==> src/rtl/lap_capture.sv <==
// Lap crossing detector: synchronises and debounces the laser beam input, then runs the
// IDLE/RUN/CAPT sequence that latches lap times, tracks the best lap and clears the timer.
module lap_capture #(
    parameter int DEB_CYCLES  = 500000,
    parameter int DEB_BIT     = 19,
    parameter int MIN_LAP_SEC = 5,
    parameter int LAP_MAX     = 99
) (
    input  logic       master_clk,
    input  logic       rs,
    input  logic       laser_detector,
    input  logic [6:0] minutes,
    input  logic [6:0] seconds,
    input  logic [6:0] milliseconds,
    output logic       enable,
    output logic       lap_rs,
    output logic [6:0] last_min,
    output logic [6:0] last_sec,
    output logic [6:0] last_cs,
    output logic [6:0] best_min,
    output logic [6:0] best_sec,
    output logic [6:0] best_cs,
    output logic       best_valid,
    output logic       new_best,
    output logic [6:0] lap_count
);

    localparam logic [1:0] IDLE = 2'd0;
    localparam logic [1:0] RUN  = 2'd1;
    localparam logic [1:0] CAPT = 2'd2;

    localparam int               DEB_LAST_INT = DEB_CYCLES - 1;
    localparam logic [DEB_BIT:0] DEB_LAST     = DEB_LAST_INT[DEB_BIT:0];
    localparam logic [6:0]       MIN_SEC      = MIN_LAP_SEC[6:0];
    localparam logic [6:0]       LAP_CAP      = LAP_MAX[6:0];

    logic             sync1;
    logic             laser_sync;
    logic             deb_level;
    logic [DEB_BIT:0] deb_cnt;
    logic             crossing;
    logic [1:0]       state;
    logic             elig;
    logic [20:0]      cur_time;
    logic [20:0]      best_time;

    // Sync flops reset to 1 so a freshly reset system sees an intact beam.
    always_ff @(posedge master_clk or posedge rs) begin
        if (rs) begin
            sync1      <= 1'b1;
            laser_sync <= 1'b1;
        end else begin
            sync1      <= laser_detector;
            laser_sync <= sync1;
        end
    end

    // Level only flips after DEB_CYCLES consecutive disagreeing cycles; crossing fires on 1->0 only.
    always_ff @(posedge master_clk or posedge rs) begin
        if (rs) begin
            deb_level <= 1'b1;
            deb_cnt   <= '0;
            crossing  <= 1'b0;
        end else begin
            crossing <= 1'b0;
            if (laser_sync == deb_level) begin
                deb_cnt <= '0;
            end else if (deb_cnt == DEB_LAST) begin
                deb_level <= laser_sync;
                deb_cnt   <= '0;
                crossing  <= deb_level;
            end else begin
                deb_cnt <= deb_cnt + 1'b1;
            end
        end
    end

    assign elig      = (minutes != 7'd0) || (seconds >= MIN_SEC);
    assign cur_time  = {minutes, seconds, milliseconds};
    assign best_time = {best_min, best_sec, best_cs};

    // All lap results are registered on the edge entering CAPT so they appear with lap_rs.
    always_ff @(posedge master_clk or posedge rs) begin
        if (rs) begin
            state      <= IDLE;
            enable     <= 1'b0;
            lap_rs     <= 1'b0;
            last_min   <= '0;
            last_sec   <= '0;
            last_cs    <= '0;
            best_min   <= '0;
            best_sec   <= '0;
            best_cs    <= '0;
            best_valid <= 1'b0;
            new_best   <= 1'b0;
            lap_count  <= '0;
        end else begin
            lap_rs   <= 1'b0;
            new_best <= 1'b0;
            case (state)
                IDLE: begin
                    if (crossing) begin
                        state  <= RUN;
                        enable <= 1'b1;
                    end
                end
                RUN: begin
                    if (crossing && elig) begin
                        state    <= CAPT;
                        lap_rs   <= 1'b1;
                        last_min <= minutes;
                        last_sec <= seconds;
                        last_cs  <= milliseconds;
                        if (lap_count != LAP_CAP) begin
                            lap_count <= lap_count + 7'd1;
                        end
                        if (!best_valid || (cur_time < best_time)) begin
                            best_min   <= minutes;
                            best_sec   <= seconds;
                            best_cs    <= milliseconds;
                            best_valid <= 1'b1;
                            new_best   <= 1'b1;
                        end
                    end
                end
                CAPT: begin
                    state <= RUN;
                end
                default: begin
                    state  <= IDLE;
                    enable <= 1'b0;
                end
            endcase
        end
    end

endmodule

==> config.mk <==
export PLATFORM = asap7
export DESIGN_NAME = lap_capture
export DESIGN_NICKNAME = d
export VERILOG_FILES = /design/src/rtl/lap_capture.sv
export SDC_FILE = /design/constraint.sdc
export NUM_CORES = 1
export LEC_CHECK = 0
export ABC_AREA = 1
export BUFFER_PORTS_ARGS = -buffer_cell BUFx2_ASAP7_75t_R
export CAP_MARGIN = 20
export CORE_ASPECT_RATIO = 1.5
export CORE_MARGIN = 3
export CORE_UTILIZATION = 55
export CORNER = TC
export CTS_CLUSTER_DIAMETER = 10
export DETAILED_ROUTE_END_ITERATION = 12
export GPL_ROUTABILITY_DRIVEN = 0
export GPL_TIMING_DRIVEN = 0
export PLACE_DENSITY = 0.78
export SETUP_SLACK_MARGIN = 15.0
export SLEW_MARGIN = 20
export SYNTH_ARGS = -nofsm -noshare
export SYNTH_HDL_FRONTEND = slang
export SYNTH_SLANG_ARGS = --single-unit
export TNS_END_PERCENT = 50
==> constraint.sdc <==
# times in ps, capacitances in fF
create_clock -name master_clk -period 485 [get_ports master_clk]
set_clock_uncertainty 15 [all_clocks]
set_input_delay 97 -clock master_clk [delete_from_list [all_inputs] [get_ports master_clk]]
set_output_delay 97 -clock master_clk [all_outputs]
set_load 2 [all_outputs]
* After elaboration in Yosys (flattened, before gate mapping)
Index checks and enable logic that the tools add are counted.
** Cells by class
- Add/subtract/negate cells :: 2
- Order comparisons :: 2
- Equality and inequality tests :: 7
- Mux-type cells :: 14
- Bitwise operators :: 2
- Reductions and logical operators :: 13
** Operator list (count)
- $mux W20 :: 2
- $lt A21 B21 Y1 :: 1
- $add A20 B1 Y20 const B :: 1
- $eq A20 B19 Y1 const B :: 1
- $mux W1 :: 8
- $reduce_and A2 Y1 :: 4
- $add A7 B1 Y7 const B :: 1
- $ge A7 B3 Y1 const B :: 1
- $ne A7 B7 Y1 const B :: 1
- $reduce_bool A7 Y1 :: 1
- $pmux W2 S3 :: 1
- $reduce_and A3 Y1 :: 2
- $mux W2 :: 2
- $ne A2 B2 Y1 const B :: 2
- $eq A2 B1 Y1 const B :: 1
- $eq A2 B2 Y1 const B :: 1
- $logic_not A2 Y1 :: 1
- $logic_or A1 B1 Y1 :: 2
- $not A1 Y1 :: 2
- $pmux W1 S2 :: 1
- $reduce_or A2 Y1 :: 1
- $eq A1 B1 Y1 :: 1
- $logic_and A1 B1 Y1 :: 1
- $logic_not A1 Y1 :: 1
** Word-level totals
- Flip-flop bits (word level) :: 79
- Output and inout bits :: 53
- Logic and storage cells :: 57

* Depth between registers and ports, before layout
Gate-level depths: netlist (run 1).
- Depth in word-level cells :: 5
- Mapped depth :: 12

* Worst setup path after synthesis (run 1)
Ideal clock, no wire load.
- Path kind :: in2reg
- Start point :: input port seconds[5]
- End point :: register best_cs[2]
- Arrival time :: 289.2 ps
- Data required time :: 448.1 ps
- Slack :: 158.9 ps
- Stages on the path :: 9
- Path buffers :: 1
- Path through :: XOR2x2 > NAND3x2 > OA21x2 > NAND2x1 > NAND2x1 > AOI21x1 > BUFx6f > OAI21x1 > NAND2x2
** Between the ends
- Longest elaborated chain between the ends :: 4
** Ends and longest elaborated chain
- from (decl) :: RTL line 13 : input logic [6:0] seconds,
- parallel branches: the longest is 3 deep, another holds $lt A21 B21 Y1
- $reduce_and A3 Y1 (no line) *
- to (signal assigned) :: RTL line 120 : best_cs <= milliseconds;
- to (decl) :: RTL line 22 : output logic [6:0] best_cs,
Every way passes the cells marked *.
A chain may end at the register's enable or synchronous reset.

* Worst setup path in the final report (run 1)
- Start point :: register best_min[5]
- End point :: register best_cs[2]
** Between the ends
- Longest elaborated chain between the ends :: 3
** Ends and longest elaborated chain
- from (decl) :: RTL line 20 : output logic [6:0] best_min,
- from (signal assigned) :: RTL line 118 : best_min <= minutes;
- $lt A21 B21 Y1 :: RTL line 117 : if (!best_valid || (cur_time < best_time)) begin
- $logic_or A1 B1 Y1 :: RTL line 117
- $reduce_and A3 Y1 (no line)
No other way between the ends.

==> results of run 1 <==
==> layout make-up <==
cell class,count,area (um2),area share
Timing Repair Buffer,78,6.18,0.0736
Sequential cell,79,29.9,0.356
Clock buffer,13,1.31,0.0156
Clock inverter,1,0.0729,0.000868
Tap cell,100,2.92,0.0347
Tie cell,79,3.46,0.0411
Buffer,14,1.46,0.0174
Inverter,105,4.80,0.0571
Multi-Input combinational cell,300,33.9,0.403
==> worst max-delay path by stage <==
stage / endpoint / slack, ps / cells past startpoint
after global routing: best_cs[2]$_DFFE_PP0P_ / 146 / 10
after global placement: deb_level$_DFFE_PP1P_ / -28 / 2
after CTS: deb_cnt[17]$_DFF_PP0_ / 160 / 10
after detailed placement: best_sec[5]$_DFFE_PP0P_ / 107 / 10
after floorplan: deb_level$_DFFE_PP1P_ / 68 / 1
final: best_cs[2]$_DFFE_PP0P_ / 156 / 10
==> per-stage QoR <==
step	worst slack (ps)	total power [uW]
after CTS	160	259
final	156	258
after global routing	146	267
after detailed placement	107	152
after floorplan	67.6	140
after global placement	-28.2	150
==> registers in the layout (all words and copies together) (netlist names), 2 cells and up <==
register / flops
best_min: 7
best_cs: 7
lap_count: 7
best_sec: 7
deb_cnt: 20
last_sec: 7
last_cs: 7
last_min: 7
state: 2
==> power by group through the flow <==
stage | clock network, uW | logic (uW) | registers [uW]
after floorplan | 0 | 25.8 | 115
after global placement | 0 | 35.0 | 115
after detailed placement | 0 | 37.2 | 115
after CTS | 111 | 37.3 | 111
after global routing | 117 | 39.4 | 111
final | 109 | 37.5 | 111
==> routing by layer <==
metal,part of all wire,up-vias,routed length (um)
M3,0.55,248,826
M4,0.095,65,142
M2,0.30,2627,446
M7,0,-,0
M6,0,0,0
M1,-,1798,-
M5,0.054,0,81
==> synthesized netlist by cell type <==
library cell  count
NAND2x2          27
AND2x4            2
NOR2x2            5
NOR3x1            3
AOI22x1           2
OAI22x1           2
AOI21x1          15
OR4x1             4
OAI21x1          34
BUFx3             4
AND3x4            1
AND4x1            5
BUFx4f            2
NAND2x1          36
NAND3x2           1
MAJx2             2
AND3x1           24
XNOR2x1           2
AND5x1            1
DFFASRHQNx1      79
INVx2             8
XNOR2x2           1
TIEHIx1           1
OA21x2           10
INVx3             2
XOR2x1            3
INVx1            95
NOR2x1           39
NAND3x1          24
OR3x1             2
BUFx6f            4
AO21x1           28
XOR2x2           11
BUFx2             4
AND2x2           16
==> layout by cell type (no fill, tap or decap), drive strengths merged <==
cell type,n
OR3,2
OAI21,34
INV,106
AND4,5
AOI21,15
MAJ,2
OAI22,2
BUF,105
NOR2,44
NOR3,3
NAND3,25
NAND2,63
OR4,4
AND3,25
XOR2,14
XNOR2,3
AND2,18
OA21,10
AOI22,2
DFFASRHQN,79
TIEHI,79
AND5,1
AO21,28
==> kinds of logic after synthesis <==
family | after synthesis | share of synthesized area
compound gates | 91 | 0.139
simple gates | 190 | 0.300
xor+xnor | 17 | 0.0399
buf+inv | 119 | 0.0888
flops | 79 | 0.427
fa+ha+maj | 2 | 0.00374
other cells | 1 | 0.000624
==> results.cfg, run 1 <==
[power_and_ir_drop]
pwr-share-seq = 0.430
internal-power_uw = 169
pwr-share-comb = 0.145
irDropWorstVdd_mv = 1.49
p_clk_frac = 0.424
p_leak_uw = 0.0641
switchingPower_uw = 88.6
p_sw_frac = 0.344
powerDensity_mw_per_mm2 = 3070

[cells_and_area]
final_util = 0.678
nFillCells = 669
num_antenna_cells = 0
area_growth_pct = 19.9
fin_area_um2 = 84.0
drive_gt1_frac = 0.288
fin_cells = 769
fin_nets = 690

[yosys]
avgSynthCellArea_um2 = 0.140
synth_seq_area_share = 0.427
ys_ff_latch = 79
synth_area_leaders = DFFASRHQNx1, INVx1, OAI21x1, NAND2x2, NAND3x1
ys_warn_count = 1
synth_top_cell_by_area = DFFASRHQNx1
synth_cell_type_count = 35
syn_inst = 499
yosysTopAreaCellShare = 0.427
synth_area_um2 = 70.1

[clock_network]
cts-resized-gates = 0
clk_path_buf_depth = 2
postCtsSetupRepairBufs = 0
cts_tree = done
clk_pin_slew_ps = 23
cts_root_buf = BUFx4
hold_buffers = 0
cts_made_buffers = 9
h-tree-depth = 3
clock_sinks = 79
clkLatencyLatePin_ps = 64

[worst_hold_path]
worstHoldEndpoint = sync1$_DFF_PP1_
min_from = laser_detector
whs_path_depth = 1
hp-class = input pin to flip-flop

[grt]
m4_usage = 0.0198
grtUsageTotal = 0.0602
busiest_layer = M3
grt_pass1_vias = 4547
grt_max_degree = 35
grt_remaining_overflow = 0
use_m2 = 0.109
grt_util_m3 = 0.139
grt_pass1_wl_um = 2320

[sta]
setup_tns_ps = 0
post-route-period-util = 0.679
worstMarginPinSlew_ps = 79.0
slew_violations = 0
period_minus_slack_ps = 329
max-slew-margin-rel = 0.753
setup_viol = 0
hold_violations = 0
hold_ws_ps = 17.4
max_freq_mhz = 3040
rsz0062_at_grt = false

[setup_path]
crit_fanout = 10
path_delay_family = flip-flops
arrival_ps = 360
crit_start = best_min[5]$_DFFE_PP0P_
cpMostUsedCell = AOI21x1
crit_type = flip-flop to flip-flop
cp_cell_sequence = XNOR2x1 > NOR2x1 > NAND3x1 > INVx2 > AND2x4 > AOI21x1 > AOI21x1 > BUFx6f > OAI21x1 > NAND2x2
cpPeakStageDelay_ps = 76
cp_slowest_cell = DFFASRHQNx1
critPathCaptureType = flip-flop
r2r_cells = 10
ff2ff_setup_slack_ps = 156
path_buf_inv = 2
cp-start-kind = flip-flop
rr_startpoint = best_min[5]$_DFFE_PP0P_
rr_endpoint = best_cs[2]$_DFFE_PP0P_
required_ps = 515

[die]
row_count = 50
die_x_um = 15.2
die_y_um = 19.8
ios = 77
start_util = 0.566
dieArea_um2 = 302
coreArea_um2 = 124

[drt]
wl_per_cell_um = 1.95
first_pass_iters = 4
route.detailed.drc = 0
drtAntennaViolNets = 0
routed_wl_um = 1500
vias = 4738
first_iter_violations = 90
viasPerCell = 6.16

[placement]
hpwl_um = 1220
post-place-cells = 755
portBuffers = 76
dpl_cell_area_um2 = 82.6

[job]
cap_violations = 0

[run_status]
outcome = finished clean
Note: power is estimated with default switching activity, not from simulation.
==> run 2: changes to the inputs <==
Settings changed: ABC_AREA 1 to 0, PLACE_DENSITY 0.78 to 0.79.
Clock period 485 ps to 320 ps, I/O delays scaled along.
==> results.cfg, run 2 <==
[run_status]
outcome = finished with violations
violations = setup timing

[yosys]
synth_xor_area_frac = 0.0448
synth_comb_area_leader = simple AND/OR/NAND/NOR gates
synth_area_leaders = DFFASRHQNx1, OA211x2, NAND2x1, OR3x1, INVx1
synthAdderAreaFrac = 0.00386
synth_seq_area_share = 0.441
synthTopCellsByCount = DFFASRHQNx1, INVx1, NAND2x1
avgSynthCellArea_um2 = 0.138
ys_warn_count = 1
synth_most_common_cell = DFFASRHQNx1
synth_compound_area_frac = 0.173
syn_inst = 493
yosysTopAreaCellShare = 0.441
async_flop_share = 1.00
synthSimpleGateAreaFrac = 0.262
synth_area_um2 = 68.0
synthFlopType = DFFASRHQNx1
synth_top_cell_by_area = DFFASRHQNx1
ys_ff_latch = 79
synth_cell_type_count = 34

[die]
coreArea_um2 = 119
die_x_um = 15.1
row_count = 49
start_util = 0.570
dieArea_um2 = 296
ios = 77
die_y_um = 19.6

[power_and_ir_drop]
p_leak_uw = 0.0818
pwr-share-seq = 0.458
switchingPower_uw = 130
internal-power_uw = 285
p_sw_frac = 0.314
irDropWorstVdd_mv = 1.93
powerDensity_mw_per_mm2 = 4800
pwr-share-comb = 0.096
p_clk_frac = 0.446

[cells_and_area]
num_antenna_cells = 0
nFillCells = 641
final_common_cell = BUFx2
largest_register_ffs = 20
fin_nets = 725
drive_gt1_frac = 0.432
final_cell_mix = BUFx2, DFFASRHQNx1, TIEHIx1
fin_area_um2 = 86.5
area_growth_pct = 27.3
largest_register = deb_cnt

[setup_path]
critPathCaptureType = flip-flop
cp-start-kind = flip-flop
required_ps = 353
arrival_ps = 384
ff2ff_setup_slack_ps = -32
crit_type = flip-flop to flip-flop
crit_fanout = 4

[drt]
route.detailed.drc = 0
wl_m2_um = 516
vias = 5349
wl_per_cell_um = 2.08
first_iter_violations = 145
wl_m4_um = 171
wl_m3_um = 924
drtAntennaViolNets = 0
first_pass_iters = 4
routed_wl_um = 1670
viasPerCell = 6.65

[placement]
hpwl_um = 1260
dpl_cell_area_um2 = 80.8
portBuffers = 76
post-place-ws_ps = -66.0

[worst_hold_path]
hp-class = input pin to async pin

[grt]
grt_remaining_overflow = 0
grt_max_degree = 37
grtUsageTotal = 0.0669
grt_pass1_vias = 5012
grt_pass1_wl_um = 2560

[clock_network]
cts_root_buf = BUFx4
h-tree-depth = 3
clk_pin_slew_ps = 25
clk_path_buf_depth = 2
cts_made_buffers = 9
clock_sinks = 79
clkLatencyLatePin_ps = 64
cts_tree = done

[sta]
post-route-period-util = 1.10
max_freq_mhz = 2840
period_minus_slack_ps = 352
setup_viol = 30
worst_slack_ps = -31.5
rsz0062_at_grt = true
worstMarginPinSlew_ps = 65.2
slew_violations = 0
hold_violations = 0
max-slew-margin-rel = 0.796

[job]
cap_violations = 0
[run 2: repair_timing]
| item | in CTS | in global routing |
|---|---|---|
| gates cloned | 2 | 0 |
| resized for setup | 15 | 6 |
| endpoints found under the setup margin | 38 | 38 |
| hold buffers | 3 | 0 |
| setup buffers | 29 | 7 |
| pin swaps | 22 | 18 |
| endpoints found under the hold margin | 14 | 0 |
[run 2: power groups by stage]
stage	registers (uW)	logic, uW	clock network (uW)
finish	190	39.8	185
global route	190	42.1	195
CTS	190	39.3	188
detailed placement	197	36.3	0
global placement	198	33.4	0
floorplan	197	21.5	0
[run 2: layout make-up]
cell class                 count  area [um2]  share of cell area
buffer                        28        2.71              0.0313
clock buffer                  12        1.34              0.0155
clock inverter                 4       0.350             0.00404
inverter                      66        2.99              0.0345
multi-input combinational    319        33.0               0.381
sequential                    79        29.9               0.346
tap                           98        2.86              0.0330
tie                           79        3.46              0.0399
timing repair buffer         119        9.91               0.115
[run 2: final timing paths]
kind,startpoint,end,depth (start not counted)
max,deb_cnt[2]$_DFF_PP0_,deb_cnt[16]$_DFF_PP0_,7
min,rs,lap_count[4]$_DFFE_PP0P_,3
max reg2reg,deb_cnt[2]$_DFF_PP0_,deb_cnt[16]$_DFF_PP0_,7
min reg2reg,sync1$_DFF_PP1_,laser_sync$_DFF_PP1_,1
max in group asynchronous,rs,deb_level$_DFFE_PP1P_,4
min in group master_clk,laser_detector,sync1$_DFF_PP1_,3
[run 2: kinds of logic after synthesis]
kind of cell | count (synthesis)
XOR/XNOR | 19
buffers and inverters | 94
AND/OR/NAND/NOR | 198
other | 1
adder cells (fa/ha/maj) | 2
AO/OA/AOI/OAI | 100
flip-flops | 79
[run 2: worst max-delay path, stage by stage (launching register included)]
cell and delay, ps:
DFFASRHQNx1 65, OR5x1 51, BUFx3 24, OR4x1 42, OR4x2 54, OR2x2 31
XOR2x2 34, AND2x2 19
[run 2: stage by stage]
step / power (uW) / hold slack [ps] / TNS [ps] / instances / util
floorplan: 219 / 31.6 / -281 / 571 / -
global placement: 231 / 32.2 / -2193 / 745 / 0.672
detailed placement: 234 / 32.6 / -2353 / 747 / 0.677
CTS: 417 / 6.28 / -420 / 797 / 0.718
global route: 427 / 5.97 / -801 / 804 / 0.725
finish: 415 / 8.40 / -574 / 804 / 0.725
[run 2: routing by layer]
| layer | global-route usage | share of wire | vias to the layer above |
|---|---|---|---|
| M3 | 0.152 | 0.55 | 353 |
| M1 | - | - | 2012 |
| M2 | 0.127 | 0.31 | 2906 |
| M4 | 0.0245 | 0.10 | 74 |
| M7 | 0 | 0 | - |
| M5 | 0.0184 | 0.034 | 4 |
| M6 | 0 | 0 | 0 |
==> run 3: changes to the inputs <==
Settings changed: CELL_PAD_IN_SITES_DETAIL_PLACEMENT set to 0, CELL_PAD_IN_SITES_GLOBAL_PLACEMENT set to 2, CORE_UTILIZATION 55 to 39, PLACE_DENSITY 0.79 to not set, PLACE_DENSITY_LB_ADDON set to 0.1.
==> results.cfg, run 3 (synthesis results as in run 2) <==
[cells_and_area]
area_growth_pct = 27.6
drive_gt1_frac = 0.429
num_antenna_cells = 0
nFillCells = 953
seq_area_um2 = 29.9
largest_register = deb_cnt
largest_register_ffs = 20
fin_nets = 719
final_cell_mix = BUFx2, DFFASRHQNx1, TIEHIx1
final_common_cell = BUFx2
multi_input_area_um2 = 33.1

[drt]
wl_per_cell_um = 2.24
first_pass_iters = 4
wl_m2_um = 615
wl_m3_um = 969
drtAntennaViolNets = 0
vias = 5327
route.detailed.drc = 0
first_iter_violations = 199
routed_wl_um = 1830
wl_m4_um = 152
viasPerCell = 6.53

[die]
row_count = 58
coreArea_um2 = 168
start_util = 0.404
dieArea_um2 = 372
ios = 77
die_x_um = 16.8
die_y_um = 22.2

[run_status]
outcome = finished with violations
violations = setup timing

[sta]
setup_viol = 26
period_minus_slack_ps = 354
slew_violations = 0
max-slew-margin-rel = 0.790
max_freq_mhz = 2830
worst_slack_ps = -33.7
rsz0062_at_grt = true
worstMarginPinSlew_ps = 67.2
hold_violations = 0
post-route-period-util = 1.11
hold_ws_ps = 15.2

[job]
cap_violations = 0

[clock_network]
cts_tree = done
cts_made_buffers = 9
clock_sinks = 79
clkLatencyLatePin_ps = 65
cts_root_buf = BUFx4
clk_pin_slew_ps = 27
clk_path_buf_depth = 2
h-tree-depth = 3

[setup_path]
path_buf_inv = 1
rr_startpoint = deb_cnt[0]$_DFF_PP0_
cp.depth = 7
cpPeakStageDelay_ps = 66
r2r_cells = 7
crit_type = flip-flop to flip-flop
arrival_ps = 387
crit_fanout = 6
cp-start-kind = flip-flop
ff2ff_setup_slack_ps = -34
path_delay_family = simple AND/OR/NAND/NOR gates
critPathCaptureType = flip-flop
cp_cell_sequence = OR5x1 > BUFx3 > OR4x1 > OR4x2 > OR2x2 > XOR2x2 > AND2x2
cp_slowest_cell = DFFASRHQNx1
required_ps = 353
rr_endpoint = deb_cnt[16]$_DFF_PP0_

[grt]
grt_pass1_vias = 4941
grt_pass1_wl_um = 2730
grt_remaining_overflow = 0
grt_max_degree = 37
grtUsageTotal = 0.0578

[placement]
portBuffers = 76
hpwl_um = 1360
post-place-ws_ps = -67.6

[worst_hold_path]
min_from = laser_detector
hp-class = input pin to flip-flop
whs_path_depth = 3
worstHoldEndpoint = sync1$_DFF_PP1_

[power_and_ir_drop]
p_leak_uw = 0.0808
irDropWorstVdd_mv = 2.63
fin_total_pwr_uw = 424
powerDensity_mw_per_mm2 = 4900
[run 3: cell count changes in the layout (fill, tap and decap cells not counted), sizes merged]
cell | before | now
INV | 70 | 71
BUF | 159 | 152
[run 3: worst reg2reg max path: stages (launching register included)]
cell and delay, ps:
DFFASRHQNx1 66, OR5x1 50, BUFx3 24, OR4x1 42, OR4x2 55, OR2x2 33
XOR2x2 34, AND2x2 20
[run 3: report_power, final]
group	switching, uW	internal (uW)	leakage, uW	total [uW]
clock	113	80.5	0.00217	194
combinational	25.4	14.9	0.0657	40.4
sequential	0.856	189	0.0129	190
total	140	285	0.0808	424
[run 3: routing by layer]
layer / global-route usage / vias up
M1: - / 2000
M6: 0 / 0
M2: 0.111 / 3012
M4: 0.0189 / 53
M3: 0.129 / 258
M5: 0.0198 / 4
M7: 0 / -
[run 3: timing repair]
item,in CTS,in global routing
endpoints found under the setup margin,38,53
gates resized for setup,16,7
setup buffers,21,8
gates cloned,2,0
pin swaps,23,22
hold endpoints to repair,9,4
hold buffers,3,1
[run 3: worst max-delay path by stage]
stage	end	start	slack [ps]
final	deb_cnt[16]$_DFF_PP0_	deb_cnt[0]$_DFF_PP0_	-34
after global routing	deb_cnt[16]$_DFF_PP0_	deb_cnt[0]$_DFF_PP0_	-36
after CTS	deb_cnt[18]$_DFF_PP0_	deb_cnt[0]$_DFF_PP0_	-35
after detailed placement	deb_cnt[18]$_DFF_PP0_	deb_cnt[0]$_DFF_PP0_	-68
after global placement	deb_cnt[18]$_DFF_PP0_	deb_cnt[0]$_DFF_PP0_	-66
after floorplan	deb_cnt[18]$_DFF_PP0_	deb_cnt[0]$_DFF_PP0_	-48
[run 3: metrics by stage]
| stage | area (um2) | util | TNS (ps) | std cells |
|---|---|---|---|---|
| final | 86.7 | 0.515 | -568 | 816 |
| after floorplan | 71.7 | - | -281 | 571 |
| after CTS | 85.8 | 0.510 | -544 | 807 |
| after global placement | 80.7 | 0.479 | -2685 | 763 |
| after detailed placement | 81.3 | 0.483 | -2744 | 765 |
| after global routing | 86.7 | 0.515 | -685 | 816 |
[run 3: layout make-up]
type | count | area share
multi-input combinational | 319 | 0.381
sequential | 79 | 0.345
timing repair buffer | 113 | 0.107
tie | 79 | 0.0399
tap | 116 | 0.0390
inverter | 66 | 0.0346
buffer | 28 | 0.0318
clock buffer | 11 | 0.0146
clock inverter | 5 | 0.00572
